--- config.mk ---
export PLATFORM = ihp-sg13g2
export DESIGN_NAME = serial_subtractor_flat
export DESIGN_NICKNAME = d
export VERILOG_FILES = /design/src/rtl/serial_subtractor_if.sv /design/src/rtl/serial_subtractor.sv /design/src/flat_wrapper.sv
export SDC_FILE = /design/constraint.sdc
export NUM_CORES = 1
export LEC_CHECK = 0
export ABC_AREA = 1
export ABC_CLOCK_PERIOD_IN_PS = 2900
export BUFFER_PORTS_ARGS = -buffer_cell sg13g2_buf_2
export CELL_PAD_IN_SITES_DETAIL_PLACEMENT = 0
export CELL_PAD_IN_SITES_GLOBAL_PLACEMENT = 1
export CORE_MARGIN = 20
export CORE_UTILIZATION = 48
export CTS_BUF_LIST = sg13g2_buf_4
export DETAILED_ROUTE_END_ITERATION = 6
export GPL_ROUTABILITY_DRIVEN = 0
export PLACE_DENSITY = 0.95
export SLEW_MARGIN = 10
export SYNTH_ARGS = -nofsm -noshare
export SYNTH_HDL_FRONTEND = slang
export SYNTH_SLANG_ARGS = --single-unit
--- constraint.sdc ---
create_clock -name clk -period 2.9 [get_ports clk]
set_clock_uncertainty 0.15 [all_clocks]
set_input_delay 0.435 -clock clk [delete_from_list [all_inputs] [get_ports clk]]
set_output_delay 0.435 -clock clk [all_outputs]
set_load 0.005 [all_outputs]
--- src/rtl/serial_subtractor_if.sv ---
// Operand/result bundle for the bit-serial subtractor. The master issues start
// and operands; the slave reports busy/done, the held result and its state.
interface serial_subtractor_if #(
    parameter int WIDTH = 4
);
    // start is accepted on a rising edge only while busy is low (IDLE or DONE);
    // a, b and b_in are captured on that same edge. done is a one-cycle pulse,
    // and d/b_out/v stay valid from it until the next done.
    logic             start;
    logic [WIDTH-1:0] a;
    logic [WIDTH-1:0] b;
    logic             b_in;
    logic             busy;
    logic             done;
    logic [WIDTH-1:0] d;
    logic             b_out;
    logic             v;
    logic [1:0]       dbg_state;

    modport master (
        output start, a, b, b_in,
        input  busy, done, d, b_out, v, dbg_state
    );

    modport slave (
        input  start, a, b, b_in,
        output busy, done, d, b_out, v, dbg_state
    );
endinterface

--- src/rtl/serial_subtractor.sv ---
// Bit-serial two's-complement subtractor: D = A - B - b_in, one bit per clock,
// LSB first, framed by a start/done handshake with the result held between ops.
module serial_subtractor #(
    parameter int WIDTH = 4,
    parameter int CNT_W = $clog2(WIDTH) + 1
) (
    input  logic               clk,
    input  logic               rst_n,
    serial_subtractor_if.slave bus
);
    typedef enum logic [1:0] {IDLE = 2'd0, RUN = 2'd1, DONE = 2'd2} state_t;

    state_t             state_q, state_d;
    logic [WIDTH-1:0]   a_sr_q, a_sr_d;
    logic [WIDTH-1:0]   b_sr_q, b_sr_d;
    logic [WIDTH-1:0]   res_sr_q, res_sr_d;
    logic               borrow_q, borrow_d;
    logic [CNT_W-1:0]   cnt_q, cnt_d;
    logic               a_msb_q, a_msb_d;
    logic               b_msb_q, b_msb_d;
    logic [WIDTH-1:0]   d_q, d_d;
    logic               b_out_q, b_out_d;
    logic               v_q, v_d;

    logic               diff_bit;
    logic               borrow_nx;
    logic [WIDTH-1:0]   res_nx;

    // One full-subtractor cell, reused every cycle on the operand LSBs.
    assign diff_bit  = a_sr_q[0] ^ b_sr_q[0] ^ borrow_q;
    assign borrow_nx = (~a_sr_q[0] & b_sr_q[0]) | (~(a_sr_q[0] ^ b_sr_q[0]) & borrow_q);
    assign res_nx    = {diff_bit, res_sr_q[WIDTH-1:1]};

    always_comb begin
        state_d  = state_q;
        a_sr_d   = a_sr_q;
        b_sr_d   = b_sr_q;
        res_sr_d = res_sr_q;
        borrow_d = borrow_q;
        cnt_d    = cnt_q;
        a_msb_d  = a_msb_q;
        b_msb_d  = b_msb_q;
        d_d      = d_q;
        b_out_d  = b_out_q;
        v_d      = v_q;
        case (state_q)
            IDLE, DONE: begin
                state_d = IDLE;
                if (bus.start) begin
                    state_d  = RUN;
                    a_sr_d   = bus.a;
                    b_sr_d   = bus.b;
                    borrow_d = bus.b_in;
                    cnt_d    = '0;
                    a_msb_d  = bus.a[WIDTH-1];
                    b_msb_d  = bus.b[WIDTH-1];
                end
            end
            RUN: begin
                a_sr_d   = {1'b0, a_sr_q[WIDTH-1:1]};
                b_sr_d   = {1'b0, b_sr_q[WIDTH-1:1]};
                res_sr_d = res_nx;
                borrow_d = borrow_nx;
                cnt_d    = cnt_q + 1'b1;
                if (cnt_q == CNT_W'(WIDTH - 1)) begin
                    state_d = DONE;
                    d_d     = res_nx;
                    b_out_d = borrow_nx;
                    // Overflow only when operand signs differ and the result
                    // sign departs from the minuend's.
                    v_d     = (a_msb_q ^ b_msb_q) & (a_msb_q ^ diff_bit);
                end
            end
            default: state_d = IDLE;
        endcase
    end

    always_ff @(posedge clk or negedge rst_n) begin
        if (!rst_n) begin
            state_q  <= IDLE;
            a_sr_q   <= '0;
            b_sr_q   <= '0;
            res_sr_q <= '0;
            borrow_q <= 1'b0;
            cnt_q    <= '0;
            a_msb_q  <= 1'b0;
            b_msb_q  <= 1'b0;
            d_q      <= '0;
            b_out_q  <= 1'b0;
            v_q      <= 1'b0;
        end else begin
            state_q  <= state_d;
            a_sr_q   <= a_sr_d;
            b_sr_q   <= b_sr_d;
            res_sr_q <= res_sr_d;
            borrow_q <= borrow_d;
            cnt_q    <= cnt_d;
            a_msb_q  <= a_msb_d;
            b_msb_q  <= b_msb_d;
            d_q      <= d_d;
            b_out_q  <= b_out_d;
            v_q      <= v_d;
        end
    end

    // busy/done decode straight from the state flop, so they carry no comb logic from inputs.
    assign bus.busy      = (state_q == RUN);
    assign bus.done      = (state_q == DONE);
    assign bus.d         = d_q;
    assign bus.b_out     = b_out_q;
    assign bus.v         = v_q;
    assign bus.dbg_state = state_q;
endmodule

--- src/flat_wrapper.sv ---
// flat-port wrapper written by rule: the top's interface ports become plain ports
module serial_subtractor_flat 
#(
    parameter int WIDTH = 4,
    parameter int CNT_W = $clog2(WIDTH) + 1
)
  (clk, rst_n, bus_start, bus_a, bus_b, bus_b_in, bus_busy, bus_done, bus_d, bus_b_out, bus_v, bus_dbg_state);
  serial_subtractor_if #(.WIDTH(WIDTH)) bus_i ();
  input  logic clk;
  input  logic rst_n;
  input wire logic [$bits(bus_i.start)-1:0] bus_start;
  input wire logic [$bits(bus_i.a)-1:0] bus_a;
  input wire logic [$bits(bus_i.b)-1:0] bus_b;
  input wire logic [$bits(bus_i.b_in)-1:0] bus_b_in;
  output wire logic [$bits(bus_i.busy)-1:0] bus_busy;
  output wire logic [$bits(bus_i.done)-1:0] bus_done;
  output wire logic [$bits(bus_i.d)-1:0] bus_d;
  output wire logic [$bits(bus_i.b_out)-1:0] bus_b_out;
  output wire logic [$bits(bus_i.v)-1:0] bus_v;
  output wire logic [$bits(bus_i.dbg_state)-1:0] bus_dbg_state;
  assign bus_i.start = bus_start;
  assign bus_i.a = bus_a;
  assign bus_i.b = bus_b;
  assign bus_i.b_in = bus_b_in;
  assign bus_busy = bus_i.busy;
  assign bus_done = bus_i.done;
  assign bus_d = bus_i.d;
  assign bus_b_out = bus_i.b_out;
  assign bus_v = bus_i.v;
  assign bus_dbg_state = bus_i.dbg_state;
  serial_subtractor #(.WIDTH(WIDTH), .CNT_W(CNT_W)) u_core (.clk(clk), .rst_n(rst_n), .bus(bus_i));
endmodule
==> results of run 1 <==
## state kept, by name, indices dropped and copies added, names as in the netlist
name,flops
u_core.b_msb_q,1
u_core.bus.d,4
u_core.borrow_q,1
u_core.bus.dbg_state,2
u_core.res_sr_q,3
u_core.a_msb_q,1
u_core.bus.b_out,1
u_core.cnt_q,3
u_core.a_sr_q,4
u_core.b_sr_q,4
u_core.bus.v,1
## placed cells by master (no fill, tap or decap), drive strengths merged
| master | netlist | final |
|---|---|---|
| mux2 | 2 | 2 |
| nand2 | 23 | 23 |
| inv | 19 | 22 |
| nor2 | 5 | 5 |
| nand3 | 3 | 3 |
| nor3 | 6 | 6 |
| o21ai | 12 | 12 |
| a22oi | 1 | 1 |
| buf | 2 | 35 |
| dfrbpq | 25 | 25 |
| nor2b | 1 | 1 |
| a221oi | 6 | 6 |
| a21oi | 4 | 4 |
## cell families (layout without fill, tap and decap cells)
kind of cell	Yosys count	count (layout)	synth area share, %
AO/OA/AOI/OAI	23	23	12.5
buffers and inverters	21	57	6.72
flip-flops	25	25	63.0
multiplexers	2	2	1.87
AND/OR/NAND/NOR	38	38	15.9
## path summary, 6_finish.rpt
path	from	to	depth (start not counted)
max	u_core.bus.dbg_state[0]$_DFFE_PN0P_	u_core.bus.b_out$_DFFE_PN0P_	7
min	u_core.bus.d[0]$_DFFE_PN0P_	u_core.bus.d[0]$_DFFE_PN0P_	2
max reg2reg	u_core.bus.dbg_state[0]$_DFFE_PN0P_	u_core.bus.b_out$_DFFE_PN0P_	7
min reg2reg	u_core.bus.d[0]$_DFFE_PN0P_	u_core.bus.d[0]$_DFFE_PN0P_	2
max in group asynchronous	rst_n	u_core.b_sr_q[0]$_DFFE_PN0P_	4
min in group asynchronous	rst_n	u_core.res_sr_q[1]$_DFFE_PN0P_	1
## synthesized netlist by cell type, drive strengths merged
cell	instances	area share (%)
o21ai	12	5.6
nand2	23	9.0
mux2	2	1.9
a21oi	4	1.9
a221oi	6	4.5
buf	2	0.93
nand3	3	1.4
nor3	6	2.8
inv	19	5.8
a22oi	1	0.56
dfrbpq	25	63
nor2	5	2.2
nor2b	1	0.47
## critical path, cell delays in order, from the launching register on
cell and delay [ns]:
dfrbpq_1 0.21, inv_2 0.05, nor2_2 0.14, buf_1 0.21, nand2_2 0.12, buf_1 0.16, inv_4 0.05, mux2_1 0.16
## metrics by stage
step | power [uW] | hold WS, ns
6_report | 1210 | 0.145
5_1_grt | 1290 | 0.171
4_1_cts | 1230 | 0.148
3_5_place_dp | 1080 | 0.133
3_3_place_gp | 1070 | 0.130
2_1_floorplan | 957 | 0.117
## metal layers
metal	wire length [um]	part of all wire (%)
Metal2	2040	62
Metal5	0	0
Metal4	0	0
Metal3	1230	38
## final cells by class
type                       instances  share of cell area (%)
sequential                        25                    54.0
multi-input combinational         63                    25.9
timing repair buffer              30                    11.3
inverter                          19                    4.96
clock buffer                       5                    3.20
clock inverter                     3                   0.719
## power groups by stage
stage               Clock, uW  Sequential, uW  Combinational, uW
finish                    141             730                342
global route              159             740                396
CTS                       145             731                350
detailed placement          0             738                345
global placement            0             732                337
floorplan                   0             728                229
==> metrics, run 1 <==
synth warn 1; IO buf count 21; Metal2 usage 13.9%; Max IR drop VDD 2420 uV; Slew HR 92.1%; pwr dens 534 nW/um^2; clock tree buffer depth 2; max-cap viol count 0; Worst Hold Class register to register; sw power 321 uW; Core Area 3830 um^2; Clock Power Share 11.6%; Placement Setup Slack 1.45 ns; Non-Filler Instances 145; later-pin clock latency in the skew report 0.19 ns; Post-Place Cells 137; vias per std cell 5.52; worst path required time 2.83 ns; GRT overflow 0; max-fanout violation count 0; setup TNS 0 ns; post-synthesis register bit count 25; DPL Wire Length 2590 um; post-placement cell area 2180 um^2; reg2reg setup slack 1.53 ns; Tmin final 1.37 ns; setup slack after layout 1.53 ns; achievable frequency 732 MHz; Final Hold Fails 0; power share of the sequential group 60.2%; sw frac 26.5%; nets@finish 156; # rows 16; worst-path fanout max 8; 1st-iter DRT viols 38; n_diodes 0; first-pass GRT wire length 5440 um; multi-input logic area 588 um^2; Critical Path Start Type register; Total Die Area 10700 um^2; Avg WL per Cell 22.6 um; Die Ht 104 um; Seq/Total Area, Yosys 63.0%; Clock Pin Slew Worst Setup and Hold Paths 0.05 ns; share of cells above drive strength 1 22.8%; WS Path Type register to register; Syn Area/Cell 17.8 um^2; GRT Total Usage 4.79%; Die W 104 um; synthesized cell area 1940 um^2; cell-internal power 891 uW; vias in the first global route 862; Final ANT Viol Nets 0; htree depth 2; Tapcells 0; Clk Tree Root Cell buf_4; pin count of the biggest net entering global routing 9; period utilization 47.1%; Remaining DRCs 0; Logic pwr share 28.2%; Filler cells 224; outcome completed; Syn Nets 121; final wirelength 3270 um; initial antenna violation count 0; DRT Pass-1 Iters 4; io pins 22; Max Slew Vio Count 0; hold buffer count at CTS 0; library cells used by synthesis 17; RSZ-0062 raised after global routing false; area grow syn2layout 16.8%; Metal3 Usage GRT 6.35%; cells after synthesis 109; final core occ 59.2%; Most Crowded Layer GR Metal2; total CTS buffers 5; sequential cell area 1220 um^2; slew of the pin with the lowest slew margin 0.197 ns; vias post-DR 801; Sink Count 25; grt Metal4 use 0%; postcts setup bufs 0; Resized cells post-CTS 0; Starting Density 50.7%; # setup viols final 0; Arr. time, crit path 1.29 ns; LEAKAGE 0.106 uW; CTS tree done; post-layout instance area 2270 um^2; CP Capture Type register
Note: power is estimated with default switching activity, not from simulation.
==> run 2, diff against run 1 <==
- ABC_CLOCK_PERIOD_IN_PS: 2900 -> 1400
- CORE_UTILIZATION: 48 -> 44
- PLACE_DENSITY: 0.95 -> 0.91
- clock period: 2.9 -> 1.4 ns (I/O delays scaled with it)
==> run 2 against run 1 <==
  * Sequential power up 110%
  * First-iteration DRC count increased by 74%
  * Utilization is 2.8 points lower
  * Die area rose by 5.5%
  * Wire length down 1.3%
  * Cell count shrank 0.69%
  * Via count is 0.50% lower
  * Setup slack worse by 1.4 ns
  * Power rose by 110%
  * Critical path type is now register to output pin
  * Largest power group unchanged
==> metrics, run 2 (synthesis results as in run 1) <==
outcome completed; Hold Crit Endpoint u_core.b_msb_q$_DFFE_PN0P_; DPL Wire Length 2500 um; slew of the pin with the lowest slew margin 0.230 ns; n_diodes 0; Max IR drop VDD 6140 uV; Die W 106 um; 1st-iter DRT viols 66; Resized cells post-CTS 0; vias post-DR 797; reg2reg setup slack 0.28 ns; Starting Density 48.5%; IO buf count 21; later-pin clock latency in the skew report 0.20 ns; Tapcells 0; Slew HR 90.8%; CTS tree done; htree depth 2; first-pass GRT wire length 5280 um; initial antenna violation count 0; worst-path fanout max 8; Core Area 4010 um^2; Crit-path slowest cell dfrbpq_1; pwr dens 1110 nW/um^2; most frequent cells in the layout dfrbpq_1 (25), nand2_1 (21), buf_2 (21); reg2reg end u_core.b_sr_q[3]$_DFFE_PN0P_; HP Start bus_b[3]; max-cap viol count 0; sequential cell area 1220 um^2; RSZ-0062 raised after global routing false; Filler cells 222; critical path, cell by cell inv_2 > nor2_2 > buf_1 > buf_2; multi-input logic area 588 um^2; max incr delay on CP 0.21 ns; worst path required time 1.04 ns; Sink Count 25; postcts setup bufs 0; Power, Total 2510 uW; clock tree buffer depth 2; Remaining DRCs 0; achievable frequency 795 MHz; Hold Path Depth 3; worst r2r src u_core.bus.dbg_state[0]$_DFFE_PN0P_; Worst Hold Class input port to register; # setup viols final 0; vias per std cell 5.53; Final ANT Viol Nets 0; LEAKAGE 0.120 uW; Die Ht 106 um; share of cells above drive strength 1 22.9%; CP Capture Type output pin; Final Hold Fails 0; pin count of the biggest net entering global routing 9; Total Die Area 11300 um^2; hold buffer count at CTS 0; total CTS buffers 5; # rows 16; Arr. time, crit path 0.90 ns; period utilization 89.8%; Clk Tree Root Cell buf_4; CP bufs+invs 3; R2R cell count 7; io pins 22; DRT Pass-1 Iters 4; final core occ 56.5%; critical path's top delay family buffers and inverters; vias in the first global route 881; Critical Path Start Type register; Clock Pin Slew Worst Setup and Hold Paths 0.05 ns; GRT Total Usage 4.59%; GRT overflow 0; WS Path Type register to output pin; most common cell after layout, fill and taps aside dfrbpq_1; Avg WL per Cell 22.4 um; nets@finish 155; final wirelength 3230 um; Tmin final 1.26 ns; max-fanout violation count 0; Max Slew Vio Count 0; area grow syn2layout 16.4%; setup TNS 0 ns
-- run 2: cell types whose count changed in the layout (fill, tap and decap cells not counted) --
| cell | delta |
|---|---|
| buf_1 | -1 |
-- run 2: report_power, final --
| group | internal (uW) | switching (uW) |
|---|---|---|
| combinational | 289 | 415 |
| sequential | 1420 | 90.7 |
| clock | 138 | 155 |
| total | 1850 | 661 |
-- run 2: cell type report --
class,instances,share of cell area (%)
clock inverters,3,0.722
multi-input cells,63,26.0
inverters,19,4.97
clock buffers,5,3.21
repair buffers,29,11.0
flip-flops and latches,25,54.1
-- run 2: stage by stage --
step	setup WS, ns	instance area (um^2)	cells	hold slack (ns)
2_1_floorplan	0.440	1940	109	0.117
3_3_place_gp	0.299	2170	136	0.122
3_5_place_dp	0.263	2170	136	0.131
4_1_cts	0.139	2260	144	0.0429
5_1_grt	0.0696	2260	144	0.0487
6_report	0.143	2260	144	0.0491
-- run 2: worst max-delay path by stage --
stage / start / end / slack [ns] / depth (start not counted)
5_1_grt: u_core.bus.dbg_state[0]$_DFFE_PN0P_ / bus_busy / 0.07 / 4
4_1_cts: u_core.bus.dbg_state[0]$_DFFE_PN0P_ / bus_busy / 0.14 / 4
3_5_place_dp: bus_start / u_core.a_sr_q[2]$_DFFE_PN0P_ / 0.26 / 6
6_report: u_core.bus.dbg_state[0]$_DFFE_PN0P_ / bus_busy / 0.14 / 4
3_3_place_gp: bus_start / u_core.b_sr_q[2]$_DFFE_PN0P_ / 0.30 / 6
2_1_floorplan: u_core.bus.dbg_state[0]$_DFFE_PN0P_ / u_core.bus.d[3]$_DFFE_PN0P_ / 0.44 / 5
-- run 2: worst reg2reg max path, stage by stage, from the launching register on --
cell and delay [ns]:
dfrbpq_1 0.21, inv_2 0.05, nand2_2 0.08, inv_2 0.07
nor2_2 0.11, buf_1 0.15, inv_1 0.09, o21ai_1 0.10
-- run 2: metal layers --
| layer | wire (um) | global-route usage [%] | vias up |
|---|---|---|---|
| Metal5 | 0 | 0 | - |
| Metal4 | 44 | 0 | 0 |
| Metal3 | 1360 | 6.92 | 8 |
| Metal2 | 1820 | 12.1 | 340 |
| Metal1 | - | - | 449 |
